### config.mk
export PLATFORM = ihp-sg13g2
export DESIGN_NAME = traffic_phase_sequencer
export DESIGN_NICKNAME = d
export VERILOG_FILES = /design/src/rtl/traffic_pkg.sv /design/src/rtl/edge_rise.sv /design/src/rtl/traffic_phase_sequencer.sv
export SDC_FILE = /design/constraint.sdc
export NUM_CORES = 1
export LEC_CHECK = 0
export ABC_AREA = 1
export ABC_CLOCK_PERIOD_IN_PS = 1400
export BUFFER_PORTS_ARGS = -buffer_cell sg13g2_buf_2
export CAP_MARGIN = 20
export CORE_ASPECT_RATIO = 0.7
export CORE_MARGIN = 25
export CORE_UTILIZATION = 62
export DETAILED_ROUTE_END_ITERATION = 8
export PLACE_DENSITY_LB_ADDON = 0.3
export REMOVE_ABC_BUFFERS = 1
export SLEW_MARGIN = 20
export SYNTH_ARGS = -nofsm -noshare
export SYNTH_HDL_FRONTEND = slang
export SYNTH_SLANG_ARGS = --single-unit
### constraint.sdc
create_clock -name clk -period 1.4 [get_ports clk]
set_input_delay 0 -clock clk [delete_from_list [all_inputs] [get_ports clk]]
set_output_delay 0 -clock clk [all_outputs]
set_load 0.02 [all_outputs]
### src/rtl/traffic_pkg.sv
// Shared light codes and width helper for the traffic phase sequencer.
package traffic_pkg;

    localparam logic [1:0] L_OFF   = 2'd0;
    localparam logic [1:0] L_LEFT  = 2'd1;
    localparam logic [1:0] L_FWD   = 2'd2;
    localparam logic [1:0] L_RIGHT = 2'd3;

    function automatic int unsigned ph_width(input int unsigned n);
        return (n > 1) ? int'($clog2(n)) : 1;
    endfunction

endpackage

### src/rtl/edge_rise.sv
// Registered 1-bit rising-edge detector; history clears on synchronous reset.
module edge_rise (
    input  logic clk,
    input  logic reset,
    input  logic d,
    output logic rise
);

    logic d_q;

    always_ff @(posedge clk) begin
        if (reset) begin
            d_q <= 1'b0;
        end else begin
            d_q <= d;
        end
    end

    assign rise = d & ~d_q;

endmodule

### src/rtl/traffic_phase_sequencer.sv
// Parametrised intersection phase sequencer with programmable, saturating phase durations.
// Optional pedestrian request clamp enabled by defining TRAFFIC_PED_REQ_EN.
module traffic_phase_sequencer
    import traffic_pkg::*;
#(
    parameter int unsigned NUM_PHASES = 4,
    parameter int unsigned CNT_W      = 8,
    parameter logic [NUM_PHASES*CNT_W-1:0] DUR_INIT    = {8'd10, 8'd10, 8'd15, 8'd3},
    parameter logic [NUM_PHASES*2-1:0]     LIGHT_A_MAP = {2'd1, 2'd3, 2'd2, 2'd0},
    parameter logic [NUM_PHASES*2-1:0]     LIGHT_B_MAP = {2'd3, 2'd1, 2'd0, 2'd2},
    parameter int unsigned MIN_DUR    = 1,
    parameter int unsigned MAX_DUR    = 2**CNT_W - 1,
    parameter int unsigned PED_CLAMP  = 5,
    localparam int unsigned PH_W      = ph_width(NUM_PHASES)
) (
    input  logic             clk,
    input  logic             reset,
    input  logic             tick_en,
    input  logic             halt,
    input  logic             cfg_en,
    input  logic [PH_W-1:0]  cfg_sel,
    input  logic             inc,
    input  logic             dec,
    output logic [PH_W-1:0]  phase,
    output logic [CNT_W-1:0] remaining,
    output logic [1:0]       light_a,
    output logic [1:0]       light_b,
    output logic             phase_done
`ifdef TRAFFIC_PED_REQ_EN
    ,
    input  logic             ped_req,
    output logic             ped_pending
`endif
);

    logic [CNT_W-1:0] dur     [NUM_PHASES];
    logic [CNT_W-1:0] dur_nxt [NUM_PHASES];
    logic [PH_W-1:0]  phase_nxt;
    logic [PH_W-1:0]  phase_succ;
    logic [CNT_W-1:0] remaining_nxt;
    logic             done_nxt;
    logic             adv;
    logic             inc_rise;
    logic             dec_rise;
    logic             ped_rise;

    edge_rise u_inc (.clk(clk), .reset(reset), .d(inc), .rise(inc_rise));
    edge_rise u_dec (.clk(clk), .reset(reset), .d(dec), .rise(dec_rise));

`ifdef TRAFFIC_PED_REQ_EN
    edge_rise u_ped (.clk(clk), .reset(reset), .d(ped_req), .rise(ped_rise));
`else
    assign ped_rise = 1'b0;
`endif

    assign light_a = LIGHT_A_MAP[2*int'(phase) +: 2];
    assign light_b = LIGHT_B_MAP[2*int'(phase) +: 2];

    // Next phase/count: halt overrides countdown; a pedestrian clamp replaces a decrement.
    always_comb begin
        phase_nxt     = phase;
        remaining_nxt = remaining;
        done_nxt      = 1'b0;
        adv           = 1'b0;
        phase_succ    = (phase == PH_W'(NUM_PHASES - 1)) ? '0 : phase + 1'b1;
        if (halt) begin
            phase_nxt     = '0;
            remaining_nxt = dur[0];
        end else if (tick_en && (remaining <= CNT_W'(1))) begin
            adv           = 1'b1;
            phase_nxt     = phase_succ;
            remaining_nxt = dur[phase_succ];
            done_nxt      = 1'b1;
        end else if (ped_rise && (remaining > CNT_W'(PED_CLAMP))) begin
            remaining_nxt = CNT_W'(PED_CLAMP);
        end else if (tick_en) begin
            remaining_nxt = remaining - CNT_W'(1);
        end
    end

    // Saturating duration edits; simultaneous inc and dec edges cancel.
    always_comb begin
        dur_nxt = dur;
        for (int unsigned i = 0; i < NUM_PHASES; i++) begin
            if (cfg_en && (cfg_sel == PH_W'(i)) && (inc_rise ^ dec_rise)) begin
                if (inc_rise) begin
                    dur_nxt[i] = (dur[i] >= CNT_W'(MAX_DUR)) ? CNT_W'(MAX_DUR) : dur[i] + CNT_W'(1);
                end else begin
                    dur_nxt[i] = (dur[i] <= CNT_W'(MIN_DUR)) ? CNT_W'(MIN_DUR) : dur[i] - CNT_W'(1);
                end
            end
        end
    end

    always_ff @(posedge clk) begin
        if (reset) begin
            phase      <= '0;
            remaining  <= DUR_INIT[CNT_W-1:0];
            phase_done <= 1'b0;
            for (int unsigned i = 0; i < NUM_PHASES; i++) begin
                dur[i] <= DUR_INIT[i*CNT_W +: CNT_W];
            end
        end else begin
            phase      <= phase_nxt;
            remaining  <= remaining_nxt;
            phase_done <= done_nxt;
            dur        <= dur_nxt;
        end
    end

`ifdef TRAFFIC_PED_REQ_EN
    // Pending flag holds until the cycle wraps back to phase 0.
    always_ff @(posedge clk) begin
        if (reset) begin
            ped_pending <= 1'b0;
        end else if (halt || (adv && (phase_succ == '0))) begin
            ped_pending <= 1'b0;
        end else if (ped_rise && !adv) begin
            ped_pending <= 1'b1;
        end
    end
`endif

endmodule

### ihp-sg13g2_excerpts/config.mk
# From ihp-sg13g2/config.mk (excerpt)
# The design's config.mk overrides what is set with ?=.
export DONT_USE_CELLS += \
sg13g2_lgcp_1 \
sg13g2_sighold \
sg13g2_slgcp_1 \
sg13g2_dfrbp_2
export MIN_ROUTING_LAYER    ?= Metal2
export MAX_ROUTING_LAYER    ?= Metal5
### ihp-sg13g2_excerpts/tech.lef
# From ihp-sg13g2/lef/sg13g2_tech.lef (excerpt)
LAYER Metal2
  TYPE ROUTING ;
  DIRECTION VERTICAL ;
  PITCH 0.48 ;
  WIDTH 0.20 ;
END Metal2
LAYER Metal3
  TYPE ROUTING ;
  DIRECTION HORIZONTAL ;
  PITCH 0.42 ;
  WIDTH 0.20 ;
END Metal3
LAYER Metal4
  TYPE ROUTING ;
  DIRECTION VERTICAL ;
  PITCH 0.48 ;
  WIDTH 0.20 ;
END Metal4
LAYER Metal5
  TYPE ROUTING ;
  DIRECTION HORIZONTAL ;
  PITCH 0.42 ;
  WIDTH 0.20 ;
END Metal5
# From ihp-sg13g2/lef/sg13g2_stdcell.lef (excerpt)
SITE CoreSite
  CLASS CORE ;
  SIZE 0.48 BY 3.78 ;
END CoreSite
### ihp-sg13g2_excerpts/setRC.tcl
# From ihp-sg13g2/setRC.tcl (excerpt)
# kohm/um and pF/um, for estimates until the routed wires are extracted.
set_layer_rc -layer Metal2 -resistance 2.53519E-03 -capacitance 1.69121E-04
set_layer_rc -layer Metal3 -resistance 1.54329E-03 -capacitance 1.82832E-04
set_layer_rc -layer Metal4 -resistance 6.31424E-04 -capacitance 1.66454E-04
set_layer_rc -layer Metal5 -resistance 6.84051E-04 -capacitance 8.57431E-05
set_wire_rc -signal -resistance 2.07259E-03 -capacitance 1.73072E-04
set_wire_rc -clock -resistance 2.48603E-03 -capacitance 1.44812E-04
### ihp-sg13g2_excerpts/cells.lib
/* Excerpt of the cell library that the flow read, with its values unchanged. It holds, for a
   selection of cell families, the type with the most instances after synthesis (run 1). Some cells
   of the worst setup path after synthesis (run 1) are included. Some of that path's arcs have their
   delay table, with only the index points near the path's slews and loads. Other cells, attributes
   and tables are omitted. */
/* ihp-sg13g2/lib/sg13g2_stdcell_typ_1p20V_25C.lib */
library (sg13g2_stdcell_typ_1p20V_25C) {
  delay_model : table_lookup;
  capacitive_load_unit (1,pf);
  leakage_power_unit : "1pW";
  time_unit : "1ns";
  voltage_unit : "1V";
  nom_temperature : 25;
  nom_voltage : 1.2;
  operating_conditions (sg13g2_stdcell_typ_1p20V_25C) {
    process : 1;
    temperature : 25;
    voltage : 1.2;
  }
  lu_table_template (TIMING_DELAY_7x7ds1) {
    variable_1 : input_net_transition;
    variable_2 : total_output_net_capacitance;
  }
  cell (sg13g2_a21oi_1) {
    area : 9.072;
    cell_leakage_power : 114.477;
    pin (Y) {
      direction : "output";
      function : "!((A1*A2)+B1)";
      timing () {
        related_pin : "A1";
        timing_sense : negative_unate;
        timing_type : combinational;
        cell_rise (TIMING_DELAY_7x7ds1) {
          index_1 ("0.0186, 0.0966");
          index_2 ("0.001, 0.0234");
          values ( \
            "0.0469102, 0.178703", \
            "0.0726478, 0.211162" \
          );
        }
      }
    }
    pin (A1) {
      direction : "input";
      capacitance : 0.00301392;
    }
    pin (A2) {
      direction : "input";
      capacitance : 0.00304949;
    }
    pin (B1) {
      direction : "input";
      capacitance : 0.00287829;
    }
  }
  cell (sg13g2_and2_1) {
    area : 9.072;
    pin (X) {
      direction : "output";
      function : "(A*B)";
      timing () {
        related_pin : "A";
        timing_sense : positive_unate;
        timing_type : combinational;
        cell_rise (TIMING_DELAY_7x7ds1) {
          index_1 ("0.0186, 0.0966");
          index_2 ("0.001, 0.0234");
          values ( \
            "0.0662975, 0.135082", \
            "0.0984872, 0.168245" \
          );
        }
      }
    }
    pin (A) {
      direction : "input";
      capacitance : 0.00254256;
    }
    pin (B) {
      direction : "input";
      capacitance : 0.00253612;
    }
  }
  cell (sg13g2_dfrbpq_1) {
    area : 48.9888;
    cell_leakage_power : 510.516;
    pin (Q) {
      direction : "output";
      function : "IQ";
      timing () {
        related_pin : "CLK";
        timing_sense : non_unate;
        timing_type : rising_edge;
        cell_fall (TIMING_DELAY_7x7ds1) {
          index_1 ("0.0186, 0.0966, 0.174");
          index_2 ("0.001, 0.0234, 0.039, 0.0648");
          values ( \
            "0.154285, 0.209118, 0.243731, 0.300859", \
            "0.191894, 0.246853, 0.281603, 0.338701", \
            "0.217177, 0.272107, 0.306819, 0.363899" \
          );
        }
      }
    }
    pin (CLK) {
      direction : "input";
      capacitance : 0.00276968;
    }
    pin (D) {
      direction : "input";
      capacitance : 0.00141962;
    }
    pin (RESET_B) {
      direction : "input";
      capacitance : 0.00508666;
    }
    ff (IQ,IQN) {
      clear : "RESET_B'";
      clocked_on : "CLK";
      next_state : "D";
    }
  }
  cell (sg13g2_inv_1) {
    area : 5.4432;
    pin (Y) {
      direction : "output";
      function : "!(A)";
      timing () {
        related_pin : "A";
        timing_sense : negative_unate;
        timing_type : combinational;
        cell_rise (TIMING_DELAY_7x7ds1) {
          index_1 ("0.0966, 0.174");
          index_2 ("0.001, 0.0234");
          values ( \
            "0.0398334, 0.127379", \
            "0.0494593, 0.16103" \
          );
        }
      }
    }
    pin (A) {
      direction : "input";
      capacitance : 0.00286745;
    }
  }
  cell (sg13g2_nand2_1) {
    area : 7.2576;
    cell_leakage_power : 81.2456;
    pin (Y) {
      direction : "output";
      function : "!(A*B)";
      timing () {
        related_pin : "B";
        timing_sense : negative_unate;
        timing_type : combinational;
        cell_fall (TIMING_DELAY_7x7ds1) {
          index_1 ("0.174, 0.3294, 0.6408");
          index_2 ("0.001, 0.0234");
          values ( \
            "0.0739712, 0.196359", \
            "0.0923331, 0.247586", \
            "0.116725, 0.327295" \
          );
        }
      }
    }
    pin (A) {
      direction : "input";
      capacitance : 0.00288593;
    }
    pin (B) {
      direction : "input";
      capacitance : 0.00297812;
    }
  }
  cell (sg13g2_nand3_1) {
    area : 9.072;
    pin (Y) {
      direction : "output";
      function : "!(A*B*C)";
      timing () {
        related_pin : "C";
        timing_sense : negative_unate;
        timing_type : combinational;
        cell_rise (TIMING_DELAY_7x7ds1) {
          index_1 ("0.0186, 0.0966");
          index_2 ("0.001, 0.0234");
          values ( \
            "0.0313866, 0.0958941", \
            "0.0617536, 0.139592" \
          );
        }
      }
    }
    pin (A) {
      direction : "input";
      capacitance : 0.00287977;
    }
    pin (B) {
      direction : "input";
      capacitance : 0.00300949;
    }
    pin (C) {
      direction : "input";
      capacitance : 0.00297917;
    }
  }
  cell (sg13g2_nor2_2) {
    area : 10.8864;
    pin (Y) {
      direction : "output";
      function : "!(A+B)";
      timing () {
        related_pin : "B";
        timing_sense : negative_unate;
        timing_type : combinational;
        cell_rise (TIMING_DELAY_7x7ds1) {
          index_1 ("0.0186, 0.0966");
          index_2 ("0.039, 0.0648, 0.108");
          values ( \
            "0.144975, 0.219761, 0.344584", \
            "0.179925, 0.255235, 0.380412" \
          );
        }
      }
    }
    pin (A) {
      direction : "input";
      capacitance : 0.00580332;
    }
    pin (B) {
      direction : "input";
      capacitance : 0.00560432;
    }
  }
  cell (sg13g2_o21ai_1) {
    area : 9.072;
    cell_leakage_power : 126.64;
    pin (Y) {
      direction : "output";
      function : "!((A1+A2)*B1)";
    }
    pin (A1) {
      direction : "input";
      capacitance : 0.00337155;
    }
    pin (A2) {
      direction : "input";
      capacitance : 0.0033406;
    }
    pin (B1) {
      direction : "input";
      capacitance : 0.00320963;
    }
  }
}
-- Cells and area after synthesis (run 1), for the excerpt's cell types
- instances and area (cell type ; count ; area (um^2)):
    nand2_1 ; 115 ; 834.6
    a21oi_1 ; 66 ; 598.8
    o21ai_1 ; 57 ; 517.1
    dfrbpq_1 ; 45 ; 2204.5
    inv_1 ; 43 ; 234.1
    nand3_1 ; 31 ; 281.2
    nor2_2 ; 7 ; 76.2
    and2_1 ; 2 ; 18.1
    types not in the excerpt (22) ; 160 ; 1634.3
    all cells ; 526 ; 6398.9

-- Worst setup path after synthesis (run 1), arc by arc
OpenSTA, ideal clock, no wires.
- kind: register -> register
- clock arrival at the launching flip-flop: 0.0000 ns
- arcs (cell type ; timing arc ; transitions ; input transition (ns) ; load (pF) ; arc delay (ns) ; arrival at the output (ns)):
    dfrbpq_1 ; CLK -> Q ; rise -> fall ; 0.0000 ; 0.0354 ; 0.2266 ; 0.2266
    inv_1 ; A -> Y ; fall -> rise ; 0.1143 ; 0.0185 ; 0.1147 ; 0.3413
    nor2_2 ; B -> Y ; rise -> fall ; 0.0963 ; 0.0291 ; 0.0950 ; 0.4363
    nor2_2 ; B -> Y ; fall -> rise ; 0.0861 ; 0.0447 ; 0.1918 ; 0.6281
    nand2_1 ; B -> Y ; rise -> fall ; 0.2012 ; 0.0029 ; 0.0878 ; 0.7159
    nand3_1 ; C -> Y ; fall -> rise ; 0.0511 ; 0.0025 ; 0.0489 ; 0.7648
    and2_1 ; A -> X ; rise -> rise ; 0.0366 ; 0.0031 ; 0.0803 ; 0.8451
    nand2b_1 ; B -> Y ; rise -> fall ; 0.0313 ; 0.0030 ; 0.0505 ; 0.8956
    a21oi_1 ; A1 -> Y ; fall -> rise ; 0.0345 ; 0.0014 ; 0.0546 ; 0.9502
- arrival: 0.9502 ns
- data required time: 1.2738 ns
- path slack: 0.3236 ns

==> results of run 1 <==
## power by group
group / total [mW] / switching [mW] / internal, mW
registers: 1.80 / 0.0425 / 1.75
clock network: 0.541 / 0.298 / 0.243
logic: 0.341 / 0.217 / 0.125
total: 2.68 / 0.557 / 2.12
## state kept, by name (all words and copies together), names as in the netlist
register	count
u_dec.d_q	1
u_inc.d_q	1
phase_done	1
remaining	8
dur	32
phase	2
## per-stage QoR
stage / hold slack [ns] / instances / total power, mW
after floorplan: 0.0527 / 540 / 2.03
after global placement: 0.163 / 596 / 2.13
after detailed placement: 0.175 / 596 / 2.14
after CTS: 0.0144 / 612 / 2.69
after global routing: 0.0262 / 615 / 2.79
final: 0.0331 / 615 / 2.68
## kinds of logic after synthesis
logic type | after synthesis | share of synthesized area [%]
AND/OR/NAND/NOR | 242 | 31.6
AO/OA/AOI/OAI | 139 | 20.3
buffers and inverters | 79 | 8.99
flip-flops | 45 | 34.5
XOR/XNOR | 20 | 4.54
other | 1 | 0.113
## how the worst max path moves through the flow
stage,start,end,slack (ns),depth (start not counted)
global route,dur[17]$_SDFFE_PP1P_,dur[23]$_SDFFE_PP0P_,0.01,7
detailed placement,dur[24]$_SDFFE_PP1P_,dur[31]$_SDFFE_PP0P_,0.15,7
CTS,dur[24]$_SDFFE_PP1P_,dur[31]$_SDFFE_PP0P_,0.12,7
floorplan,phase[1]$_SDFFE_PP0P_,remaining[6]$_SDFFE_PP0P_,0.05,8
finish,dur[17]$_SDFFE_PP1P_,dur[16]$_SDFFE_PP1P_,0.13,9
global placement,dur[25]$_SDFFE_PP1P_,dur[31]$_SDFFE_PP0P_,0.21,7
## cells in the mapped netlist
master           instances
sg13g2_buf_4             5
sg13g2_and2_1            2
sg13g2_buf_8             1
sg13g2_nor4_1            4
sg13g2_inv_2             3
sg13g2_nor2_2            7
sg13g2_nor2_1           33
sg13g2_dfrbpq_1         45
sg13g2_o21ai_1          57
sg13g2_nor2b_1           7
sg13g2_buf_1            15
sg13g2_a22oi_1          12
sg13g2_nor3_2            3
sg13g2_a221oi_1          2
sg13g2_nand3b_1          2
sg13g2_inv_1            43
sg13g2_a21oi_1          66
sg13g2_nand2_1         115
sg13g2_or2_1             1
sg13g2_inv_4             3
sg13g2_nor3_1            4
sg13g2_nand2b_1         10
sg13g2_nand3_1          31
sg13g2_xnor2_1          20
sg13g2_nand4_1           5
sg13g2_buf_2             9
sg13g2_nand2b_2          1
sg13g2_tiehi             1
sg13g2_nand2_2          17
sg13g2_a21o_1            2
## layout make-up
cell class,instances,share of cell area [%]
clock inverter,3,0.229
clock buffer,9,1.83
inverter,49,4.05
timing repair buffer,63,7.54
sequential,45,31.0
tie,45,4.59
multi-input combinational,401,50.7
## cell usage in the layout, fill, tap and decap left out
master / n
sg13g2_nand2_1: 115
sg13g2_a21oi_1: 66
sg13g2_o21ai_1: 57
sg13g2_inv_1: 46
sg13g2_tiehi: 45
sg13g2_dfrbpq_1: 43
sg13g2_buf_1: 35
sg13g2_nor2_1: 33
sg13g2_nand3_1: 31
sg13g2_buf_2: 24
sg13g2_xnor2_1: 20
sg13g2_nand2_2: 17
sg13g2_a22oi_1: 12
sg13g2_nand2b_1: 10
sg13g2_buf_4: 9
sg13g2_nor2_2: 7
sg13g2_nor2b_1: 7
sg13g2_nand4_1: 5
sg13g2_nor4_1: 4
sg13g2_nor3_1: 4
sg13g2_dlygate4sd3_1: 4
sg13g2_inv_4: 3
sg13g2_nor3_2: 3
sg13g2_inv_2: 3
sg13g2_nand3b_1: 2
sg13g2_and2_1: 2
sg13g2_a221oi_1: 2
sg13g2_a21o_1: 2
sg13g2_dfrbpq_2: 2
sg13g2_or2_1: 1
sg13g2_nand2b_2: 1
## layer usage
metal | wire length (um) | track usage (%) | up-vias
Metal2 | 6140 | 18.5 | 1643
Metal3 | 6290 | 13.0 | 112
Metal1 | - | - | 1902
Metal4 | 570 | 0 | 0
Metal5 | 0 | 0 | -
## tightest hold or removal path, delay by kind of cell
| family | cells | cell delay [ns] |
|---|---|---|
| AO/OA/AOI/OAI | 1 | 0.07 |
| AND/OR/NAND/NOR | 1 | 0.05 |
| buffers and inverters | 1 | 0.12 |
## timing repair
item	4_1_cts	5_1_grt
endpoints found under the hold margin	2	0
hold buffers	4	0
setup buffers	0	3
endpoints found under the setup margin	0	2
resized for setup	0	2
==> impl_results.rst, run 1 <==
.. list-table::
   :header-rows: 1

   * - Metric
     - Value
   * - Worst setup margin
     - 0.132 ns
   * - Most area-consuming cells after synthesis
     - sg13g2_dfrbpq_1, sg13g2_nand2_1, sg13g2_a21oi_1, sg13g2_o21ai_1, sg13g2_xnor2_1
   * - Data arrival time of the critical path
     - 1.39 ns
   * - Post-detailed-routing wire length
     - 13000 um
   * - Flop2flop setup slack
     - 0.13 ns
   * - Final ANT Viol Nets
     - 0
   * - Status
     - complete, no violations
   * - RSZ-0062 raised after global routing
     - false
   * - Clock Path Buffers
     - 2
   * - CTS tree
     - done
   * - Beginning of the worst hold path
     - reset
   * - Sequential standard cell area
     - 0.00221 mm2
   * - Number of well taps
     - 0
   * - Relative slew slack
     - 87.2%
   * - Standard-cell row count
     - 22
   * - Average cell area after synthesis
     - 12.2 um2
   * - Post-DP HPWL
     - 10100 um
   * - Ant diodes
     - 0
   * - Fraction of final layout cells sized beyond drive strength 1
     - 11.2%
   * - Power density relative to cell area
     - 376 mW/mm2
   * - Cell class contributing the biggest share of worst-path delay
     - simple AND/OR/NAND/NOR gates
   * - Area of combinational cells with multiple inputs
     - 0.00361 mm2
   * - Slew at the pin with the worst max-slew slack
     - 0.321 ns
   * - Register area share after synthesis
     - 34.5%
   * - Top achievable clock speed
     - 789 MHz
   * - H-tree depth
     - 3
   * - Pre-antenna DRT Iters
     - 4
   * - Static leakage power
     - 214 nW
   * - Insertion delay to the later sink of the worst-skew pair
     - 0.24 ns
   * - 1st-iter DRT viols
     - 252
   * - Initial antenna violation count
     - 0
   * - Filler cell count in the final layout
     - 508
   * - Post-DR vias/cell
     - 5.95
   * - Average routed wire per standard cell
     - 21.1 um
   * - Full die area
     - 0.0231 mm2
   * - Number of buffers inserted during clock tree synthesis
     - 9
   * - Placement-stage worst setup slack
     - 0.147 ns
   * - Count of unresolved DRC violations after routing
     - 0
   * - Die height
     - 135 um
   * - Setup clock skew after layout
     - 0.00724 ns
   * - Post-layout utilization of the core
     - 70.8%
   * - CTS root buffer
     - sg13g2_buf_4
   * - Post-layout min period
     - 1.27 ns
   * - Overall via count from detail_route
     - 3657
   * - Total global routing track utilization
     - 7.73%
   * - Critical Path Start Type
     - flop
   * - Cell area after synthesis
     - 0.00640 mm2
   * - Buffers added on ports
     - 23
   * - Area grow syn2layout
     - 11.3%
   * - End of the worst hold path
     - dur[17]$_SDFFE_PP1P_
   * - Number of cells on the worst hold path
     - 3
   * - Finished Cell Area
     - 0.00712 mm2
   * - Max-slew violations
     - 0
   * - Worst-case reg-to-reg path depth
     - 9
   * - # clock sinks
     - 45
   * - Critical path required time
     - 1.52 ns
   * - Tightest Hold Check Type
     - in -> reg
   * - Cell type with the highest occurrence count on the critical path
     - sg13g2_nand2_2
   * - Starting utilization of the core area
     - 63.6%
   * - Die outline width
     - 171 um
   * - Fraction of synthesized cell area taken by the top area cell type
     - 34.5%
   * - Vias in the first global route
     - 3486
   * - Max-Cap Viols
     - 0
   * - Final period util
     - 90.6%
   * - Peak ir drop on the vdd network
     - 3980 uV
   * - Placeable Area
     - 0.0101 mm2
   * - Global-route wire length before repair
     - 20800 um
   * - Worst-path cell chain
     - nand3_1 > nor3_2 > nand4_1 > buf_1 > nand2_1 > nand2_2 > nand2_1 > nand2_2 > nand2_2
   * - Max incr delay on CP
     - 0.24 ns
   * - Source of the worst register-to-register timing path
     - dur[17]$_SDFFE_PP1P_
   * - Max-fanout violation count
     - 0
   * - Setup Total Neg Slack
     - 0 ns
   * - Buffers & Inverters on Critical Path
     - 1
   * - Top-level port count
     - 24
   * - Final nets
     - 623
   * - Worst path slowest cell
     - sg13g2_dfrbpq_1
   * - Dominant cell type by area after synthesis
     - sg13g2_dfrbpq_1
   * - GP Congestion
     - 0.523
   * - Placement-stage cell area
     - 0.00688 mm2
   * - Type of destination of the critical path
     - flop
   * - Number of cells produced by synthesis
     - 526
   * - Final hold violation count
     - 0
   * - Number of unique standard cell types used by synthesis
     - 30
   * - Maximum fanout count along the critical path
     - 6
   * - Total number of yosys warnings
     - 1
   * - Final global-route overflow total
     - 0
   * - Clock transition time at the flip-flop clock pins of the worst setup and hold paths
     - 0.05 ns
   * - Register bit total from synthesis
     - 45
   * - Maximum number of pins on one net before global-route repair
     - 9
   * - Final setup violating endpoints
     - 0
   * - Critical path start-end classification
     - reg -> reg
   * - Capture point of the worst reg-to-reg path
     - dur[16]$_SDFFE_PP1P_
No activity file was read; power rests on OpenSTA's default activity.
==> run 2, diff against run 1 <==
RECOVER_POWER = 100   (was default)
SYNTH_HIERARCHICAL = 1   (was default)
==> impl_results.rst, run 2 <==
.. list-table::
   :header-rows: 1

   * - Metric
     - Value
   * - Worst setup margin
     - 0.105 ns
   * - Final setup violating endpoints
     - 0
   * - Placeable Area
     - 0.0101 mm2
   * - Maximum fanout count along the critical path
     - 7
   * - CTS root buffer
     - sg13g2_buf_4
   * - Ant diodes
     - 0
   * - Maximum number of pins on one net before global-route repair
     - 9
   * - Worst path slowest cell
     - sg13g2_dfrbpq_1
   * - Setup Total Neg Slack
     - 0 ns
   * - Initial antenna violation count
     - 0
   * - Post-detailed-routing wire length
     - 13700 um
   * - Starting utilization of the core area
     - 64.4%
   * - Max-fanout violation count
     - 0
   * - CTS tree
     - done
   * - Vias in the first global route
     - 3599
   * - Total global routing track utilization
     - 8.06%
   * - Data arrival time of the critical path
     - 1.41 ns
   * - Critical Path Start Type
     - flop
   * - Cell area after synthesis
     - 0.00653 mm2
   * - Flip-flop count of the largest register, all copies and words added
     - 32
   * - Pre-antenna DRT Iters
     - 6
   * - H-tree depth
     - 3
   * - Placement-stage worst setup slack
     - 0.145 ns
   * - Commonest cells in the synthesized netlist
     - sg13g2_nand2_1, sg13g2_a21oi_1, sg13g2_o21ai_1, sg13g2_dfrbpq_1, sg13g2_inv_1
   * - Post-DR vias/cell
     - 6.10
   * - Worst-path cell chain
     - nand3_1 > nor3_2 > nand4_1 > buf_1 > o21ai_1 > nand2_1 > a21oi_1
   * - Critical path start-end classification
     - reg -> reg
   * - # clock sinks
     - 45
   * - Fraction of final layout cells sized beyond drive strength 1
     - 7.84%
   * - Area grow syn2layout
     - 8.81%
   * - Full die area
     - 0.0235 mm2
   * - Max incr delay on CP
     - 0.28 ns
   * - Dpl cells
     - 607
   * - Number of well taps
     - 0
   * - Clock transition time at the flip-flop clock pins of the worst setup and hold paths
     - 0.05 ns
   * - Type of destination of the critical path
     - flop
   * - Max-Cap Viols
     - 0
   * - Post-layout min period
     - 1.30 ns
   * - Average routed wire per standard cell
     - 22.0 um
   * - Count of unresolved DRC violations after routing
     - 0
   * - Die outline width
     - 173 um
   * - RSZ-0062 raised after global routing
     - true
   * - Power density relative to cell area
     - 374 mW/mm2
   * - Worst hold slack
     - 0.0973 ns
   * - Final nets
     - 633
   * - Global-route wire length before repair
     - 22000 um
   * - Critical path required time
     - 1.51 ns
   * - Fraction of synthesized cell area taken by the top area cell type
     - 33.8%
   * - Setup clock skew after layout
     - 0.00826 ns
   * - Number of unique standard cell types used by synthesis
     - 32
   * - GP Congestion
     - 0.483
   * - Most instantiated library cell after synthesis
     - sg13g2_nand2_1
   * - Tightest Hold Check Type
     - in -> reg
   * - Status
     - complete, no violations
   * - Post-DP HPWL
     - 10700 um
   * - Number of standard cells in the final layout excluding fillers
     - 625
   * - Registers with the most flip-flops
     - dur x32, remaining x8, phase x2
   * - Top-level port count
     - 24
   * - Buffers added on ports
     - 23
   * - Die height
     - 136 um
   * - Final ANT Viol Nets
     - 0
   * - Largest register by flop count
     - dur
   * - Number of buffers inserted during clock tree synthesis
     - 9
   * - Relative slew slack
     - 85.6%
   * - Slew at the pin with the worst max-slew slack
     - 0.360 ns
   * - Most area-consuming cells after synthesis
     - sg13g2_dfrbpq_1, sg13g2_nand2_1, sg13g2_a21oi_1, sg13g2_o21ai_1, sg13g2_nor2_1
   * - Average cell area after synthesis
     - 12.2 um2
   * - Top achievable clock speed
     - 772 MHz
   * - Final period util
     - 92.5%
   * - Filler cell count in the final layout
     - 548
   * - Dominant cell type by area after synthesis
     - sg13g2_dfrbpq_1
   * - Commonest register cell after synthesis
     - sg13g2_dfrbpq_1
   * - Total number of yosys warnings
     - 5
   * - Overall via count from detail_route
     - 3812
   * - 1st-iter DRT viols
     - 381
   * - Commonest cells after routing, fill and taps aside
     - sg13g2_nand2_1, sg13g2_a21oi_1, sg13g2_buf_1
   * - Insertion delay to the later sink of the worst-skew pair
     - 0.23 ns
   * - Register bit total from synthesis
     - 45
   * - Max-slew violations
     - 0
   * - Final hold violation count
     - 0
   * - Peak ir drop on the vdd network
     - 8790 uV
   * - Leading cell type in the layout, fill and taps excluded
     - sg13g2_nand2_1
   * - Number of cells produced by synthesis
     - 536
   * - Clock Path Buffers
     - 2
   * - Final global-route overflow total
     - 0
   * - Register area share after synthesis
     - 33.8%
   * - Static leakage power
     - 215 nW
   * - Standard-cell row count
     - 22
-- run 2: what timing repair did --
item,in CTS,in global routing
hold endpoints to repair,3,0
hold buffers,3,0
setup buffers,0,3
resized for setup,0,1
endpoints found under the setup margin,0,3
-- run 2: area by class of cell --
cell class	count	area [um2]	share of cell area (%)
clock buffer	9	131	1.84
clock inverter	3	16.3	0.230
inverter	48	290	4.08
multi-input combinational	410	3620	51.0
sequential	45	2200	31.0
tie	45	327	4.60
timing repair buffer	65	515	7.25
-- run 2: per-stage QoR --
stage	total power, mW	utilization [%]	cell area, um2
after floorplan	2.02	-	6470
after global placement	2.12	68.5	6940
after detailed placement	2.13	68.5	6940
after CTS	2.67	70.4	7140
after global routing	2.77	70.1	7110
final	2.66	70.1	7110
-- run 2: metal layers --
metal	up-vias	track usage, %	wire, um
Metal1	1936	-	-
Metal2	1692	19.8	6650
Metal3	175	13.2	6250
Metal4	9	0	812
Metal5	-	0	34
-- run 2: cell families (layout without fill, tap and decap cells) --
group,Yosys count,in the layout,share of synthesized area (%)
multiplexers,1,1,0.306
other,3,45,0.333
flip-flops,45,45,33.8
buffers and inverters,78,125,10.1
XOR/XNOR,14,14,3.11
AO/OA/AOI/OAI,135,135,19.5
AND/OR/NAND/NOR,260,260,32.9
-- run 2: final timing paths --
path,startpoint,to,slack (ns),depth (start not counted)
worst min-delay path,cfg_sel[0],dur[29]$_SDFFE_PP0P_,0.1,5
worst max register to register,dur[25]$_SDFFE_PP1P_,dur[27]$_SDFFE_PP0P_,0.10,7
worst max-delay path,dur[25]$_SDFFE_PP1P_,dur[27]$_SDFFE_PP0P_,0.10,7
worst min register to register,dur[7]$_SDFFE_PP0P_,dur[7]$_SDFFE_PP0P_,0.35,2
-- run 2: critical path, delay by kind of cell (launching register included) --
family / cells / cell delay [ns]
and+or+nand+nor: 4 / 0.59
AOI/OAI and AO/OA: 2 / 0.15
DFF: 1 / 0.28
buffers and inverters: 1 / 0.16
-- run 2: power by group --
part | internal, mW | switching [mW] | total, mW
logic | 0.113 | 0.218 | 0.331
clock network | 0.243 | 0.296 | 0.539
registers | 1.75 | 0.0413 | 1.79
total | 2.11 | 0.556 | 2.66
==> run 3, diff against run 2 <==
ABC_AREA = default   (was 1)
==> impl_results.rst, run 3 <==
.. list-table::
   :header-rows: 1

   * - Metric
     - Value
   * - Peak ir drop on the vdd network
     - 3530 uV
   * - Type of destination of the critical path
     - flop
   * - Starting utilization of the core area
     - 63.3%
   * - Die outline width
     - 176 um
   * - Worst setup margin
     - 0.0600 ns
   * - Fraction of final layout cells sized beyond drive strength 1
     - 5.63%
   * - Placement-stage worst setup slack
     - 0.153 ns
   * - Dpl cells
     - 571
   * - Overall via count from detail_route
     - 3915
   * - Final hold violation count
     - 0
   * - Commonest register cell after synthesis
     - sg13g2_dfrbpq_1
   * - Count of unresolved DRC violations after routing
     - 0
   * - Top-level port count
     - 24
   * - Most area-consuming cells after synthesis
     - sg13g2_dfrbpq_1, sg13g2_o21ai_1, sg13g2_a21oi_1, sg13g2_buf_1, sg13g2_mux4_1
   * - Placeable Area
     - 0.0109 mm2
   * - Routed length on Metal3
     - 6910 um
   * - Metal4 wire len
     - 583 um
   * - Relative slew slack
     - 87.0%
   * - Buffers added on ports
     - 23
   * - Flip-flop count of the largest register, all copies and words added
     - 32
   * - Critical path required time
     - 1.51 ns
   * - Initial antenna violation count
     - 0
   * - Register area share after synthesis
     - 31.8%
   * - Number of buffers inserted during clock tree synthesis
     - 9
   * - Total global routing track utilization
     - 8.21%
   * - Data arrival time of the critical path
     - 1.45 ns
   * - Final period util
     - 95.7%
   * - Registers with the most flip-flops
     - dur x32, remaining x8, phase x2
   * - Top achievable clock speed
     - 746 MHz
   * - # clock sinks
     - 45
   * - Max-Cap Viols
     - 0
   * - Post-DR vias/cell
     - 6.68
   * - Max-fanout violation count
     - 0
   * - Number of cells produced by synthesis
     - 504
   * - Number of unique standard cell types used by synthesis
     - 35
   * - RSZ-0062 raised after global routing
     - false
   * - Post-DP HPWL
     - 11400 um
   * - Number of well taps
     - 0
   * - Average cell area after synthesis
     - 13.7 um2
   * - Full die area
     - 0.0244 mm2
   * - Largest register by flop count
     - dur
   * - Post-layout min period
     - 1.34 ns
   * - Maximum fanout count along the critical path
     - 8
   * - Total number of yosys warnings
     - 5
   * - Ant diodes
     - 0
   * - GP Congestion
     - 0.524
   * - Final ANT Viol Nets
     - 0
   * - Post-detailed-routing wire length
     - 14600 um
   * - Standard-cell row count
     - 23
   * - Clock Path Buffers
     - 2
   * - Average routed wire per standard cell
     - 24.8 um
   * - Die height
     - 138 um
   * - Dominant cell type by area after synthesis
     - sg13g2_dfrbpq_1
   * - Register bit total from synthesis
     - 45
   * - Critical path start-end classification
     - in -> reg
   * - CTS tree
     - done
   * - Number of standard cells in the final layout excluding fillers
     - 586
   * - Setup clock skew after layout
     - 0.00703 ns
   * - Static leakage power
     - 238 nW
   * - Tightest Hold Check Type
     - in -> reg
   * - H-tree depth
     - 3
   * - Insertion delay to the later sink of the worst-skew pair
     - 0.24 ns
   * - Final setup violating endpoints
     - 0
   * - Cell area after synthesis
     - 0.00692 mm2
   * - Pwr Total
     - 2.57 mW
   * - Final global-route overflow total
     - 0
   * - Critical Path Start Type
     - primary input
   * - Maximum number of pins on one net before global-route repair
     - 9
   * - Filler cell count in the final layout
     - 577
   * - Slew at the pin with the worst max-slew slack
     - 0.326 ns
   * - Vias in the first global route
     - 3930
   * - Leading cell type in the layout, fill and taps excluded
     - sg13g2_buf_1
   * - CTS root buffer
     - sg13g2_buf_4
   * - Commonest cells in the synthesized netlist
     - sg13g2_o21ai_1, sg13g2_dfrbpq_1, sg13g2_buf_1, sg13g2_a21oi_1, sg13g2_nand3_1
   * - Clock transition time at the flip-flop clock pins of the worst setup and hold paths
     - 0.05 ns
   * - 1st-iter DRT viols
     - 408
   * - Final nets
     - 594
   * - Area grow syn2layout
     - 8.99%
   * - Pre-antenna DRT Iters
     - 5
   * - Total routed wire length on the Metal2 layer
     - 7050 um
   * - Max-slew violations
     - 0
   * - Global-route wire length before repair
     - 24100 um
   * - Fraction of synthesized cell area taken by the top area cell type
     - 31.8%
   * - Most instantiated library cell after synthesis
     - sg13g2_o21ai_1
   * - Power density relative to cell area
     - 340 mW/mm2
   * - Top layer reached by signal wires
     - Metal5
   * - Status
     - complete, no violations
   * - Commonest cells after routing, fill and taps aside
     - sg13g2_buf_1, sg13g2_o21ai_1, sg13g2_dfrbpq_1, sg13g2_tiehi, sg13g2_a21oi_1
## run 3: changes by cell type after synthesis, moves of 8 or more
| cell | before | now |
|---|---|---|
| sg13g2_a21oi_1 | 67 | 41 |
| sg13g2_nor2_2 | 10 | 0 |
| sg13g2_buf_1 | 12 | 43 |
| sg13g2_inv_1 | 39 | 20 |
| sg13g2_nand2_1 | 136 | 22 |
| sg13g2_nor3_1 | 9 | 30 |
| sg13g2_nor2b_1 | 5 | 13 |
| sg13g2_nand2_2 | 13 | 0 |
| sg13g2_mux2_1 | 0 | 9 |
| sg13g2_mux4_1 | 0 | 8 |
| sg13g2_a21o_1 | 2 | 16 |
## run 3: cell families after synthesis
family / Yosys count / share of synthesized area [%]
buffers and inverters: 84 / 9.38
xor gates and xnor gates: 13 / 2.73
AOI/OAI and AO/OA: 134 / 19.5
and+or+nand+nor: 208 / 29.5
DFF: 45 / 31.8
other: 3 / 0.314
muxes: 17 / 6.76
## run 3: metrics by stage
stage	hold slack (ns)	TNS (ns)	utilization, %	cell area (um2)
2_1_floorplan	0.0504	-8.26	-	6690
3_3_place_gp	0.176	0	67.6	7390
3_5_place_dp	0.173	0	67.6	7390
4_1_cts	0.0148	0	69.4	7580
5_1_grt	0.0326	0	69.0	7550
6_report	0.0321	0	69.0	7550
## run 3: power breakdown
| part | total [mW] | switching, mW | internal (mW) |
|---|---|---|---|
| Sequential | 1.74 | 0.0215 | 1.72 |
| Combinational | 0.277 | 0.173 | 0.104 |
| Clock | 0.553 | 0.309 | 0.243 |
## run 3: repair_timing
| action | in CTS | in global routing |
|---|---|---|
| setup buffers | 0 | 0 |
| endpoints found under the setup margin | 0 | 4 |
| resized for setup | 0 | 1 |
| hold buffers | 3 | 0 |
| hold endpoints to repair | 3 | 0 |
## run 3: worst max-delay path, stage by stage
cell and delay (ns):
sg13g2_dlygate4sd3_1 0.35, sg13g2_buf_2 0.07, sg13g2_nor2b_2 0.18, sg13g2_xor2_1 0.18
sg13g2_nand4_1 0.16, sg13g2_buf_2 0.14, sg13g2_buf_4 0.11, sg13g2_a221oi_1 0.09
sg13g2_o21ai_1 0.07, sg13g2_a21oi_1 0.09
## run 3: worst paths after layout
check | startpoint | to | slack (ns) | cells after the start
max | inc | dur[6]$_SDFFE_PP0P_ | 0.06 | 10
min | tick_en | remaining[2]$_SDFFE_PP0P_ | 0.03 | 4
max reg2reg | remaining[5]$_SDFFE_PP0P_ | remaining[0]$_SDFFE_PP1P_ | 0.09 | 6
min reg2reg | dur[23]$_SDFFE_PP0P_ | dur[23]$_SDFFE_PP0P_ | 0.31 | 2
## run 3: cell type report
cell class	count	area (um2)	area share [%]
clock buffers	9	131	1.73
clock inverters	3	16.3	0.216
inverters	20	109	1.44
multi-input cells	372	4040	53.5
flip-flops and latches	45	2200	29.2
tie cells	45	327	4.33
repair buffers	92	722	9.57
## run 3: per-layer routing
layer | vias up | track usage [%]
Metal1 | 1954 | -
Metal2 | 1821 | 19.6
Metal3 | 138 | 13.8
Metal4 | 2 | 0.109
Metal5 | - | 0
